[config.mk]
export PLATFORM = ihp-sg13g2
export DESIGN_NAME = seq_alu
export DESIGN_NICKNAME = d
export VERILOG_FILES = /design/src/rtl/seq_alu_pkg.sv /design/src/rtl/seq_alu_muldiv.sv /design/src/rtl/seq_alu.sv
export SDC_FILE = /design/constraint.sdc
export NUM_CORES = 1
export LEC_CHECK = 0
export BUFFER_PORTS_ARGS = -buffer_cell sg13g2_buf_2
export CORE_MARGIN = 30
export CORE_UTILIZATION = 64
export DETAILED_ROUTE_END_ITERATION = 10
export GPL_ROUTABILITY_DRIVEN = 0
export PLACE_DENSITY = 0.84
export SYNTH_ARGS = -nofsm -noshare
export SYNTH_HDL_FRONTEND = slang
export SYNTH_SLANG_ARGS = --single-unit
export TNS_END_PERCENT = 1
[constraint.sdc]
create_clock -name clk -period 4.55 [get_ports clk]
set_input_delay 0.91 -clock clk [delete_from_list [all_inputs] [get_ports clk]]
set_output_delay 0.91 -clock clk [all_outputs]
set_load 0.03 [all_outputs]
[src/rtl/seq_alu_pkg.sv]
// Shared types for seq_alu: operation encodings, FSM states and op classification.
package seq_alu_pkg;

   localparam int OP_W = 4;

   typedef enum logic [OP_W-1:0] {
      OP_AND   = 4'd0,
      OP_OR    = 4'd1,
      OP_ADD   = 4'd2,
      OP_XOR   = 4'd3,
      OP_SLL   = 4'd4,
      OP_SRL   = 4'd5,
      OP_SUB   = 4'd6,
      OP_SLT   = 4'd7,
      OP_SRA   = 4'd8,
      OP_SLTU  = 4'd9,
      OP_MUL   = 4'd10,
      OP_MULHU = 4'd11,
      OP_DIVU  = 4'd12,
      OP_REMU  = 4'd13
   } op_e;

   typedef enum logic [1:0] {
      ST_IDLE = 2'd0,
      ST_BUSY = 2'd1,
      ST_DONE = 2'd2
   } state_e;

   function automatic logic is_multicycle(input logic [OP_W-1:0] op);
      return (op == OP_MUL) || (op == OP_MULHU) || (op == OP_DIVU) || (op == OP_REMU);
   endfunction

   // Division ops share the restoring datapath; the other two use shift-add.
   function automatic logic is_div(input logic [OP_W-1:0] op);
      return (op == OP_DIVU) || (op == OP_REMU);
   endfunction

   // MULHU and REMU both read the upper half of the shared accumulator.
   function automatic logic is_hi_half(input logic [OP_W-1:0] op);
      return (op == OP_MULHU) || (op == OP_REMU);
   endfunction

endpackage

[src/rtl/seq_alu_muldiv.sv]
// Iterative unsigned multiply (shift-add) and restoring divide on one 2*WIDTH accumulator.
// Present only when SEQ_ALU_MULDIV_EN is defined.
`ifdef SEQ_ALU_MULDIV_EN
module seq_alu_muldiv #(
   parameter int WIDTH = 32
) (
   input  logic             clk,
   input  logic             rst_n,
   input  logic             start,
   input  logic             step,
   input  logic             op_div,
   input  logic             sel_hi,
   input  logic [WIDTH-1:0] a,
   input  logic [WIDTH-1:0] b,
   output logic             done,
   output logic [WIDTH-1:0] res_nxt
);

   localparam int CNT_W = $clog2(WIDTH);

   // MUL: {product_hi, multiplier}.  DIV: {remainder, dividend/quotient}.
   logic [2*WIDTH-1:0] acc_q;
   logic [2*WIDTH-1:0] acc_nxt;
   logic [WIDTH-1:0]   b_q;
   logic               div_q;
   logic               hi_q;
   logic [CNT_W-1:0]   cnt_q;

   logic [WIDTH:0]     add_sum;
   logic [WIDTH:0]     partial;
   logic [WIDTH:0]     diff;
   logic               fits;

   always_comb begin
      add_sum = {1'b0, acc_q[2*WIDTH-1:WIDTH]} + (acc_q[0] ? {1'b0, b_q} : '0);
      partial = acc_q[2*WIDTH-1:WIDTH-1];
      diff    = partial - {1'b0, b_q};
      // A zero divisor always fits, so the quotient fills with ones and the
      // dividend shifts whole into the remainder.
      fits    = (partial >= {1'b0, b_q});
      if (div_q) begin
         if (fits) acc_nxt = {diff[WIDTH-1:0], acc_q[WIDTH-2:0], 1'b1};
         else      acc_nxt = {partial[WIDTH-1:0], acc_q[WIDTH-2:0], 1'b0};
      end else begin
         acc_nxt = {add_sum, acc_q[WIDTH-1:1]};
      end
      res_nxt = hi_q ? acc_nxt[2*WIDTH-1:WIDTH] : acc_nxt[WIDTH-1:0];
   end

   assign done = (cnt_q == CNT_W'(WIDTH - 1));

   // NOTE: datapath registers are reset too, so an aborted iteration leaves no residue.
   always_ff @(posedge clk or negedge rst_n) begin
      if (!rst_n) begin
         acc_q <= '0;
         b_q   <= '0;
         div_q <= 1'b0;
         hi_q  <= 1'b0;
         cnt_q <= '0;
      end else if (start) begin
         acc_q <= {{WIDTH{1'b0}}, a};
         b_q   <= b;
         div_q <= op_div;
         hi_q  <= sel_hi;
         cnt_q <= '0;
      end else if (step) begin
         acc_q <= acc_nxt;
         cnt_q <= cnt_q + CNT_W'(1);
      end
   end

endmodule
`endif

[src/rtl/seq_alu.sv]
// Registered RV32I/M-style ALU with valid/ready handshake.
// Define SEQ_ALU_MULDIV_EN to build the iterative MUL/MULHU/DIVU/REMU unit.
module seq_alu
   import seq_alu_pkg::*;
#(
   parameter int WIDTH   = 32,
   parameter int SHAMT_W = $clog2(WIDTH)
) (
   input  logic             clk,
   input  logic             rst_n,
   input  logic             in_valid,
   output logic             in_ready,
   input  logic [3:0]       op,
   input  logic [WIDTH-1:0] src_a,
   input  logic [WIDTH-1:0] src_b,
   output logic             out_valid,
   input  logic             out_ready,
   output logic [WIDTH-1:0] result,
   output logic             zero,
   output logic             illegal
);

   state_e             state_q, state_d;
   logic               accept;
   logic               go_multi;
   logic [WIDTH-1:0]   result_q;
   logic               zero_q;
   logic               illegal_q;
   logic [WIDTH-1:0]   sc_res;
   logic               sc_illegal;
   logic [SHAMT_W-1:0] shamt;

   assign shamt  = src_b[SHAMT_W-1:0];
   assign accept = in_valid && in_ready;

   // NOTE: every always_comb output gets a default first so no latch is inferred.
   always_comb begin
      sc_res     = '0;
      sc_illegal = 1'b0;
      case (op)
         OP_AND:  sc_res = src_a & src_b;
         OP_OR:   sc_res = src_a | src_b;
         OP_XOR:  sc_res = src_a ^ src_b;
         OP_ADD:  sc_res = src_a + src_b;
         OP_SUB:  sc_res = src_a - src_b;
         OP_SLT:  sc_res = WIDTH'($signed(src_a) < $signed(src_b));
         OP_SLTU: sc_res = WIDTH'(src_a < src_b);
         OP_SLL:  sc_res = src_a << shamt;
         OP_SRL:  sc_res = src_a >> shamt;
         OP_SRA:  sc_res = WIDTH'($signed(src_a) >>> shamt);
         default: sc_illegal = 1'b1;
      endcase
   end

`ifdef SEQ_ALU_MULDIV_EN
   logic             md_done;
   logic [WIDTH-1:0] md_res;

   assign go_multi = is_multicycle(op);

   seq_alu_muldiv #(.WIDTH(WIDTH)) u_muldiv (
      .clk     (clk),
      .rst_n   (rst_n),
      .start   (accept && go_multi),
      .step    (state_q == ST_BUSY),
      .op_div  (is_div(op)),
      .sel_hi  (is_hi_half(op)),
      .a       (src_a),
      .b       (src_b),
      .done    (md_done),
      .res_nxt (md_res)
   );
`else
   assign go_multi = 1'b0;
`endif

   // NOTE: sequential state uses non-blocking assignments only.
   always_ff @(posedge clk or negedge rst_n) begin
      if (!rst_n) state_q <= ST_IDLE;
      else        state_q <= state_d;
   end

   always_comb begin
      state_d = state_q;
      case (state_q)
         ST_IDLE: begin
            if (accept) state_d = go_multi ? ST_BUSY : ST_DONE;
         end
`ifdef SEQ_ALU_MULDIV_EN
         ST_BUSY: begin
            if (md_done) state_d = ST_DONE;
         end
`endif
         ST_DONE: begin
            // Back-to-back handoff skips IDLE entirely.
            if (accept)         state_d = go_multi ? ST_BUSY : ST_DONE;
            else if (out_ready) state_d = ST_IDLE;
         end
         default: state_d = ST_IDLE;
      endcase
   end

   always_comb begin
      in_ready  = (state_q == ST_IDLE) || ((state_q == ST_DONE) && out_ready);
      out_valid = (state_q == ST_DONE);
      result    = result_q;
      zero      = zero_q;
      illegal   = illegal_q;
   end

   // Result flags change only when a new result is produced, so DONE holds them.
   always_ff @(posedge clk or negedge rst_n) begin
      if (!rst_n) begin
         result_q  <= '0;
         zero_q    <= 1'b0;
         illegal_q <= 1'b0;
      end else if (accept && !go_multi) begin
         result_q  <= sc_res;
         zero_q    <= (sc_res == '0);
         illegal_q <= sc_illegal;
      end
`ifdef SEQ_ALU_MULDIV_EN
      else if ((state_q == ST_BUSY) && md_done) begin
         result_q  <= md_res;
         zero_q    <= (md_res == '0);
         illegal_q <= 1'b0;
      end
`endif
   end

endmodule

==> results.py, run 1 <==
metrics = {
    "outcome": {
        "outcome": "finished, final reports clean",
    },
    "finish": {
        "fill_cells": 1524,
        "n_antenna_cell": 0,
        "post_route_cells_drive_above_1_share": 0.0776,
        "area_delta_synth_final_pct": 3.40,
        "post_layout_nonfiller_instances": 1623,
        "final_nets": 1692,
    },
    "power": {
        "p_total_uw": 1560,
        "p_clk_frac": 0.151,
        "power.share.sequential": 0.318,
        "irDropWorstVdd_v": 0.00222,
        "p_int_uw": 957,
        "switching_share": 0.385,
        "power.switching_uw": 600,
        "p_per_area_nw_per_um2": 83.3,
        "leakagePower_uw": 0.660,
        "power_frac_comb": 0.531,
    },
    "place": {
        "dp_hpwl_microns": 45300,
        "pre_cts_slack_ns": 0.200,
        "dp_cells": 1609,
        "io_buffers": 107,
    },
    "timing": {
        "max_slew.worst_pin.slew_ns": 0.578,
        "hold_viol_final": 0,
        "rsz0062_at_grt": "false",
        "drv_fanout": 0,
        "setup_violations": 0,
        "holdWs_ns": 0.284,
        "fin_skew_ns": 0.00306,
        "post-route-period-util": 0.935,
        "fmax_mhz": 235,
        "fin_crit_ns": 4.26,
        "fin_setup_tns_ns": 0,
        "drv_slew": 0,
        "worst_slack_ns": 0.294,
        "slew-limit-headroom": 0.770,
    },
    "clocking": {
        "clkLatencyLatePin_ns": 0.17,
        "htreeDepth": 3,
        "numCtsBuffers": 9,
        "cts.repair.resized": 0,
        "path_clk_slew_ns": 0.03,
        "postCtsHoldBufs": 0,
        "cts_root_buf": "buf_8",
        "cts_tree": "done",
        "clkSinkCount": 35,
        "cts.path.max_buffers": 2,
        "cts_setup_buffers": 0,
    },
    "global_routing": {
        "grt_overflow": 0,
        "grt_pass1_vias": 11400,
        "grt_start_max_net_pins": 9,
        "antenna_found_initial": 0,
        "grt_usage": 0.132,
        "grt_pass1_wl_microns": 79900,
    },
    "floorplan": {
        "num_tap_cells": 0,
        "fp.dieW_microns": 228,
        "die_area_sq_um": 52100,
        "ioPinCount": 108,
        "die_h_microns": 228,
        "start_util": 0.650,
        "fp-row-count": 44,
        "coreArea_sq_um": 27900,
    },
    "yosys": {
        "synth_warnings": 1,
        "syn_area_sq_um": 18100,
        "yosysSeqAreaShare": 0.0947,
        "synth_nets": 1626,
        "synth_top_cell_by_area": "mux2_1",
        "synth.area.top_cells": "mux2_1, dfrbpq_1, mux4_1, o21ai_1, buf_1",
        "synth.avg_cell_area_sq_um": 11.6,
        "syn_inst": 1554,
        "yosysTopAreaCellShare": 0.139,
        "synth_seq_cells": 35,
        "synth.distinct_cells": 34,
        "synth-main-ff-cell": "dfrbpq_1",
    },
    "setup_path": {
        "worst_setup_path_end_kind": "register",
        "crit_chain": "buf_2, buf_1, buf_1, mux2_1, nand2_1, o21ai_1, and2_1, a22oi_1, a21oi_1, nor4_1, nand4_1, nor4_1, and4_1, and4_1, nand4_1, nor4_1, nand4_1, nor4_1, nand4_1, o21ai_1",
        "worst_setup_path_start_kind": "input port",
        "arrival_ns": 4.29,
        "cp.required_ns": 4.59,
        "cp_top_family": "simple AND/OR/NAND/NOR gates",
        "max_stage_delay_ns": 0.45,
        "r2r_slack_ns": 2.01,
        "path_class": "input port to register",
        "crit_fanout": 8,
        "cp_slowest_cell": "nor4_1",
        "cp_num_buf_inv": 3,
    },
    "run": {
        "maxCapViolCount": 0,
    },
    "drt": {
        "wl_per_cell_microns": 33.0,
        "vias_per_cell": 7.69,
        "dr.pass1.iters": 5,
        "post-route-drc-count": 0,
        "vias": 12500,
        "drt_iter0_markers": 1235,
        "drtAntennaViolNets": 0,
        "routed_wl_microns": 53600,
    },
    "min_path": {
        "hp-class": "register to register",
    },
}
## through the flow
stage	area, sq um	util
6_report	18700	0.672
5_1_grt	18700	0.672
2_1_floorplan	18100	-
3_3_place_gp	18500	0.663
4_1_cts	18700	0.672
3_5_place_dp	18500	0.663
## flip-flops by register name, indices dropped and copies added, names as in the netlist
name / cells
result: 32
illegal: 1
state_q: 1
zero: 1
## final cells by class
cell class,instances,area (sq um),area share
Sequential cell,35,1710,0.0916
Timing Repair Buffer,287,2280,0.122
Clock inverter,5,27.2,0.00145
Multi-Input combinational cell,1247,14300,0.762
Inverter,40,218,0.0116
Clock buffer,9,212,0.0113
## kinds of logic (layout without fill, tap and decap cells)
kind of cell / count (synthesis) / after routing / synth area share
flops: 35 / 35 / 0.0947
simple gates: 620 / 620 / 0.296
buf+inv: 272 / 341 / 0.117
mux: 179 / 179 / 0.224
xor+xnor: 50 / 50 / 0.0401
compound gates: 398 / 398 / 0.228
## synthesized netlist by cell type (40+ instances only)
cell type / instances
and2_1: 46
buf_1: 186
o21ai_1: 163
nor2b_1: 41
a21oi_1: 100
a221oi_1: 61
nand3_1: 40
inv_1: 40
nand2b_1: 56
a22oi_1: 49
mux4_1: 40
nand2_1: 168
nor2_1: 122
mux2_1: 139
## metal layers
| metal | up-vias | global-route usage | routed length, microns |
|---|---|---|---|
| Metal2 | 5668 | 0.311 | 21900 |
| Metal4 | 53 | 0.0168 | 6970 |
| Metal5 | - | 0.00181 | 489 |
| Metal3 | 1079 | 0.210 | 24200 |
| Metal1 | 5684 | - | - |
## worst paths after layout
kind | startpoint | to | depth (start not counted)
max | src_b[0] | zero | 20
min | result[14] | result[14] | 2
max reg2reg | state_q[1] | zero | 15
min reg2reg | result[14] | result[14] | 2
max in group asynchronous | rst_n | result[16] | 5
min in group asynchronous | rst_n | result[29] | 1
## power by group through the flow
stage | Clock, uW | Sequential [uW] | Combinational (uW)
final | 235 | 496 | 828
after global routing | 250 | 500 | 880
after CTS | 238 | 496 | 805
after detailed placement | 0 | 499 | 802
after global placement | 0 | 497 | 784
after floorplan | 0 | 538 | 553
## cell usage in the layout (no fill, tap or decap), drive strengths merged, types with 45 or more instances in the layout
cell,count
nor2,122
a21oi,102
o21ai,163
a22oi,49
inv,45
a221oi,61
and2,46
nand2,168
nand2b,57
mux2,139
buf,296
## worst min-delay path: stages (launching register included)
cell and delay [ns]:
dfrbpq_1 0.18, nand2_1 0.04, o21ai_1 0.04
(Power assumes the default switching activity.)
==> run 2, diff against run 1 <==
--- a/config.mk
+++ b/config.mk
@@ -10,7 +10,7 @@
 export CORE_UTILIZATION = 64
 export DETAILED_ROUTE_END_ITERATION = 10
 export GPL_ROUTABILITY_DRIVEN = 0
-export PLACE_DENSITY = 0.84
+export PLACE_DENSITY = 0.8
 export SYNTH_ARGS = -nofsm -noshare
 export SYNTH_HDL_FRONTEND = slang
 export SYNTH_SLANG_ARGS = --single-unit
==> run 2 against run 1 <==
Net effect:
- global-route usage fell by 0.16 points
- wire length down 1.4%
- combinational power barely moved
- worst hold slack worse by 0.0069 ns
- clock skew fell by 0.0013 ns
- final area up 0.19%
- flip-flop and latch count is the same
- non-clock buffer count increased by 2
- register-to-register slack lost 0.04 ns
- via count decreased by 1.1%
- critical path type unchanged
- critical endpoint unchanged
- largest cell class unchanged
- highest routed layer unchanged
==> results.py, run 2 (synthesis results as in run 1) <==
metrics = {
    "clocking": {
        "clkLatencyLatePin_ns": 0.17,
        "cts_root_buf": "buf_8",
        "htreeDepth": 3,
        "cts_setup_buffers": 0,
        "clkSinkCount": 35,
        "path_clk_slew_ns": 0.02,
        "numCtsBuffers": 9,
        "postCtsHoldBufs": 0,
        "cts.path.max_buffers": 2,
        "cts_tree": "done",
    },
    "place": {
        "dp_hpwl_microns": 44600,
        "io_buffers": 107,
        "dp_cells": 1611,
    },
    "min_path": {
        "holdPathStages": 2,
        "hp-class": "register to register",
    },
    "floorplan": {
        "die_area_sq_um": 52100,
        "die_h_microns": 228,
        "fp.dieW_microns": 228,
        "num_tap_cells": 0,
        "coreArea_sq_um": 27900,
        "start_util": 0.650,
        "fp-row-count": 44,
        "ioPinCount": 108,
    },
    "timing": {
        "drv_fanout": 0,
        "setup_violations": 0,
        "post-route-period-util": 0.928,
        "slew-limit-headroom": 0.753,
        "fin_crit_ns": 4.22,
        "fin_skew_ns": 0.00175,
        "max_slew.worst_pin.slew_ns": 0.620,
        "rsz0062_at_grt": "false",
        "drv_slew": 0,
        "hold_viol_final": 0,
        "fin_setup_tns_ns": 0,
        "fmax_mhz": 237,
    },
    "finish": {
        "final_nets": 1694,
        "n_antenna_cell": 0,
        "area_delta_synth_final_pct": 3.60,
        "largest_reg_flops": 32,
        "post_route_cells_drive_above_1_share": 0.0818,
        "mostFrequentLayoutCell": "buf_1",
        "layout_common_cells": "buf_1, nand2_1, o21ai_1, mux2_1, nor2_1",
        "post_layout_nonfiller_instances": 1625,
    },
    "power": {
        "leakagePower_uw": 0.650,
        "p_per_area_nw_per_um2": 82.7,
        "irDropWorstVdd_v": 0.00184,
    },
    "global_routing": {
        "grt_start_max_net_pins": 9,
        "grt_usage": 0.130,
        "grt_pass1_wl_microns": 79000,
        "grt_pass1_vias": 11400,
        "antenna_found_initial": 0,
        "grt_overflow": 0,
    },
    "run": {
        "maxCapViolCount": 0,
    },
    "setup_path": {
        "path_class": "input port to register",
        "arrival_ns": 4.26,
        "r2r_cells": 15,
        "worst_setup_path_start_kind": "input port",
        "crit_fanout": 8,
        "cp.required_ns": 4.59,
        "worst_setup_path_end_kind": "register",
    },
    "drt": {
        "vias_per_cell": 7.60,
        "drtAntennaViolNets": 0,
        "vias": 12300,
        "wl_per_cell_microns": 32.5,
        "dr.pass1.iters": 5,
        "drt_iter0_markers": 1234,
        "routed_wl_microns": 52800,
        "post-route-drc-count": 0,
    },
    "outcome": {
        "outcome": "finished, final reports clean",
    },
}
==> run 2: metal layers <==
layer	GRT usage	routed length [microns]	up-vias
Metal1	-	-	5683
Metal2	0.304	22200	5701
Metal3	0.211	24100	899
Metal4	0.0141	5810	60
Metal5	0.00315	729	-
==> run 2: area by class of cell <==
| cell class | instances | area (sq um) |
|---|---|---|
| Clock buffer | 9 | 212 |
| Clock inverter | 5 | 27.2 |
| Fill cell | 1568 | 9110 |
| Inverter | 40 | 218 |
| Multi-Input combinational cell | 1247 | 14300 |
| Sequential cell | 35 | 1710 |
| Timing Repair Buffer | 289 | 2310 |
==> run 2: path summary, 6_finish.rpt <==
path / start / to / slack [ns]
min: result[0] / result[0] / 0.28
max: src_b[1] / zero / 0.33
min reg2reg: result[0] / result[0] / 0.28
max in group asynchronous: rst_n / result[21] / 2.89
min in group asynchronous: rst_n / result[26] / 0.95
max reg2reg: state_q[1] / zero / 1.97
==> run 2: critical path: stages <==
cell      delay [ns]
buf_2           0.11
buf_1           0.17
buf_1           0.24
buf_1           0.22
mux4_1          0.19
nand2_1         0.05
o21ai_1         0.13
nand2_1         0.08
o21ai_1         0.06
or4_1           0.23
a221oi_1        0.26
nand4_1         0.19
nor4_1          0.15
and4_1          0.19
and4_1          0.16
nand4_1         0.11
nor4_1          0.20
nand4_1         0.19
nor4_1          0.18
nand4_1         0.13
o21ai_1         0.10
==> run 2: repair_timing <==
item                       CTS  global route
resized for setup            0             5
setup endpoints to repair    0             1
hold endpoints to repair     0             0
==> run 2: stage by stage <==
step	setup WS, ns	hold slack (ns)	total power [uW]	instance area [sq um]	util
floorplan	0.824	0.353	1090	18100	-
global placement	0.146	0.271	1280	18500	0.664
detailed placement	0.0406	0.275	1300	18500	0.664
CTS	0.219	0.282	1530	18700	0.672
global route	0.0310	0.294	1630	18800	0.673
finish	0.329	0.277	1550	18800	0.673
==> run 2: report_power, final <==
part / internal [uW] / switching, uW / total [uW]
clock network: 148 / 81.9 / 230
registers: 478 / 15.9 / 494
logic: 332 / 495 / 827
==> run 3, diff against run 2 <==
--- a/config.mk
+++ b/config.mk
@@ -7,10 +7,11 @@
 export LEC_CHECK = 0
 export BUFFER_PORTS_ARGS = -buffer_cell sg13g2_buf_2
 export CORE_MARGIN = 30
-export CORE_UTILIZATION = 64
+export CORE_UTILIZATION = 65
+export CTS_BUF_LIST = sg13g2_buf_2 sg13g2_buf_4 sg13g2_buf_8
 export DETAILED_ROUTE_END_ITERATION = 10
 export GPL_ROUTABILITY_DRIVEN = 0
-export PLACE_DENSITY = 0.8
+export PLACE_DENSITY = 0.81
 export SYNTH_ARGS = -nofsm -noshare
 export SYNTH_HDL_FRONTEND = slang
 export SYNTH_SLANG_ARGS = --single-unit
==> run 3 against run 2 <==
Net effect:
- total power increased by 0.63%
- count of clock-buffer cells in the layout unchanged
- non-clock buffer count rose by 2
- via count hardly changed
- combinational power is 0.7% higher
- clock power about the same
- cell count grew 0.12%
- core utilization up 0.40 points
- fmax down 3.2%
- critical path depth fell by 2
- sequential power hardly changed
- critical endpoint unchanged
- largest cell class unchanged
- largest power group unchanged
==> results.py, run 3 (synthesis results as in run 1) <==
metrics = {
    "drt": {
        "wl_per_cell_microns": 32.9,
        "vias": 12300,
        "dr_wl_metal4_microns": 6660,
        "wl_metal3_microns": 24500,
        "drtAntennaViolNets": 0,
        "drt_iter0_markers": 1224,
        "routed_wl_microns": 53500,
        "vias_per_cell": 7.58,
        "dr.pass1.iters": 5,
        "post-route-drc-count": 0,
        "drt-metal2-wl_microns": 21900,
    },
    "setup_path": {
        "crit_chain": "buf_2, buf_1, buf_1, buf_1, mux4_1, mux4_1, and2_1, or4_1, a221oi_1, nand4_1, nor4_1, and4_1, and4_1, nand4_1, nor4_1, nand4_1, nor4_1, nand4_1, o21ai_1",
        "crit_top_cell": "nand4_1",
        "worst_setup_path_end_kind": "register",
        "crit_fanout": 8,
        "worst_setup_path_start_kind": "input port",
        "path_class": "input port to register",
        "arrival_ns": 4.40,
        "max_stage_delay_ns": 0.33,
        "r2r_cells": 15,
        "cp.required_ns": 4.59,
        "cp_slowest_cell": "mux4_1",
    },
    "place": {
        "place_area_sq_um": 18500,
        "dp_hpwl_microns": 45500,
        "io_buffers": 107,
    },
    "power": {
        "irDropWorstVdd_v": 0.00160,
        "leakagePower_uw": 0.640,
        "p_per_area_nw_per_um2": 83.3,
    },
    "timing": {
        "slew-limit-headroom": 0.752,
        "rsz0062_at_grt": "false",
        "drv_slew": 0,
        "drv_fanout": 0,
        "holdWs_ns": 0.278,
        "hold_viol_final": 0,
        "setup_violations": 0,
        "fmax_mhz": 229,
        "post-route-period-util": 0.959,
        "fin_setup_tns_ns": 0,
        "fin_skew_ns": 0.00223,
        "fin_crit_ns": 4.36,
        "max_slew.worst_pin.slew_ns": 0.621,
    },
    "finish": {
        "mostFrequentLayoutCell": "buf_1",
        "n_antenna_cell": 0,
        "layout_common_cells": "buf_1, nand2_1, o21ai_1, mux2_1, nor2_1",
        "post-route-util": 0.677,
        "fill_cells": 1552,
        "post_route_cells_drive_above_1_share": 0.0811,
        "final_nets": 1696,
        "area_delta_synth_final_pct": 3.62,
        "stdcell_area_sq_um": 18800,
        "largest_reg_flops": 32,
    },
    "global_routing": {
        "grt_pass1_vias": 11500,
        "grt_overflow": 0,
        "grt_usage": 0.134,
        "grt_pass1_wl_microns": 80300,
        "grt_start_max_net_pins": 9,
        "antenna_found_initial": 0,
    },
    "clocking": {
        "cts.path.max_buffers": 2,
        "clkLatencyLatePin_ns": 0.17,
        "htreeDepth": 3,
        "cts_tree": "done",
        "numCtsBuffers": 9,
        "clkSinkCount": 35,
        "path_clk_slew_ns": 0.02,
        "postCtsHoldBufs": 0,
        "cts_root_buf": "buf_8",
    },
    "floorplan": {
        "fp.dieW_microns": 227,
        "ioPinCount": 108,
        "coreArea_sq_um": 27700,
        "die_h_microns": 227,
        "fp-row-count": 44,
        "die_area_sq_um": 51500,
        "num_tap_cells": 0,
        "start_util": 0.653,
    },
    "run": {
        "maxCapViolCount": 0,
    },
    "outcome": {
        "outcome": "finished, final reports clean",
    },
    "min_path": {
        "hp-class": "register to register",
        "holdPathStages": 2,
    },
}
==> run 3: critical path: cells and delay by family <==
family / cells / cell delay [ns]
AO/OA/AOI/OAI: 2 / 0.37
buffers and inverters: 4 / 0.75
multiplexers: 2 / 0.53
AND/OR/NAND/NOR: 11 / 1.83
==> run 3: layout make-up <==
class	count	area (sq um)	share of cell area
multi-input combinational	1247	14300	0.760
timing repair buffer	291	2320	0.124
sequential	35	1710	0.0914
inverter	40	218	0.0116
clock buffer	9	212	0.0113
clock inverter	5	27.2	0.00145
==> run 3: worst paths after layout <==
| kind | from | slack, ns | end |
|---|---|---|---|
| setup / recovery | src_b[0] | 0.19 | zero |
| hold / removal | result[25] | 0.28 | result[25] |
| setup reg to reg | state_q[1] | 2.02 | zero |
| hold reg to reg | result[25] | 0.28 | result[25] |
| max in group asynchronous | rst_n | 2.62 | result[15] |
| min in group asynchronous | rst_n | 0.93 | result[28] |
==> run 3: timing repair <==
item / CTS / global route
endpoints found under the hold margin: 0 / 0
setup buffers: 0 / 2
setup endpoints to repair: 0 / 1
gates resized for setup: 0 / 3
==> run 3: report_power, final <==
group          internal [uW]  switching, uW
Combinational            333            500
Clock                    148           83.6
Sequential               478           17.5
==> run 3: metal layers <==
metal   part of all wire  vias to the layer above  track usage
Metal1                 -                     5692            -
Metal2              0.41                     5631        0.308
Metal3              0.46                      953        0.218
Metal4              0.12                       59       0.0197
Metal5            0.0064                        -            0
==> run 3: per-stage QoR <==
| step | instances | worst slack [ns] | total power (uW) |
|---|---|---|---|
| after CTS | 1625 | 0.252 | 1540 |
| after floorplan | 1554 | 0.824 | 1090 |
| after detailed placement | 1611 | 0.0635 | 1310 |
| after global routing | 1627 | 0.00142 | 1640 |
| final | 1627 | 0.189 | 1560 |
| after global placement | 1611 | 0.152 | 1290 |
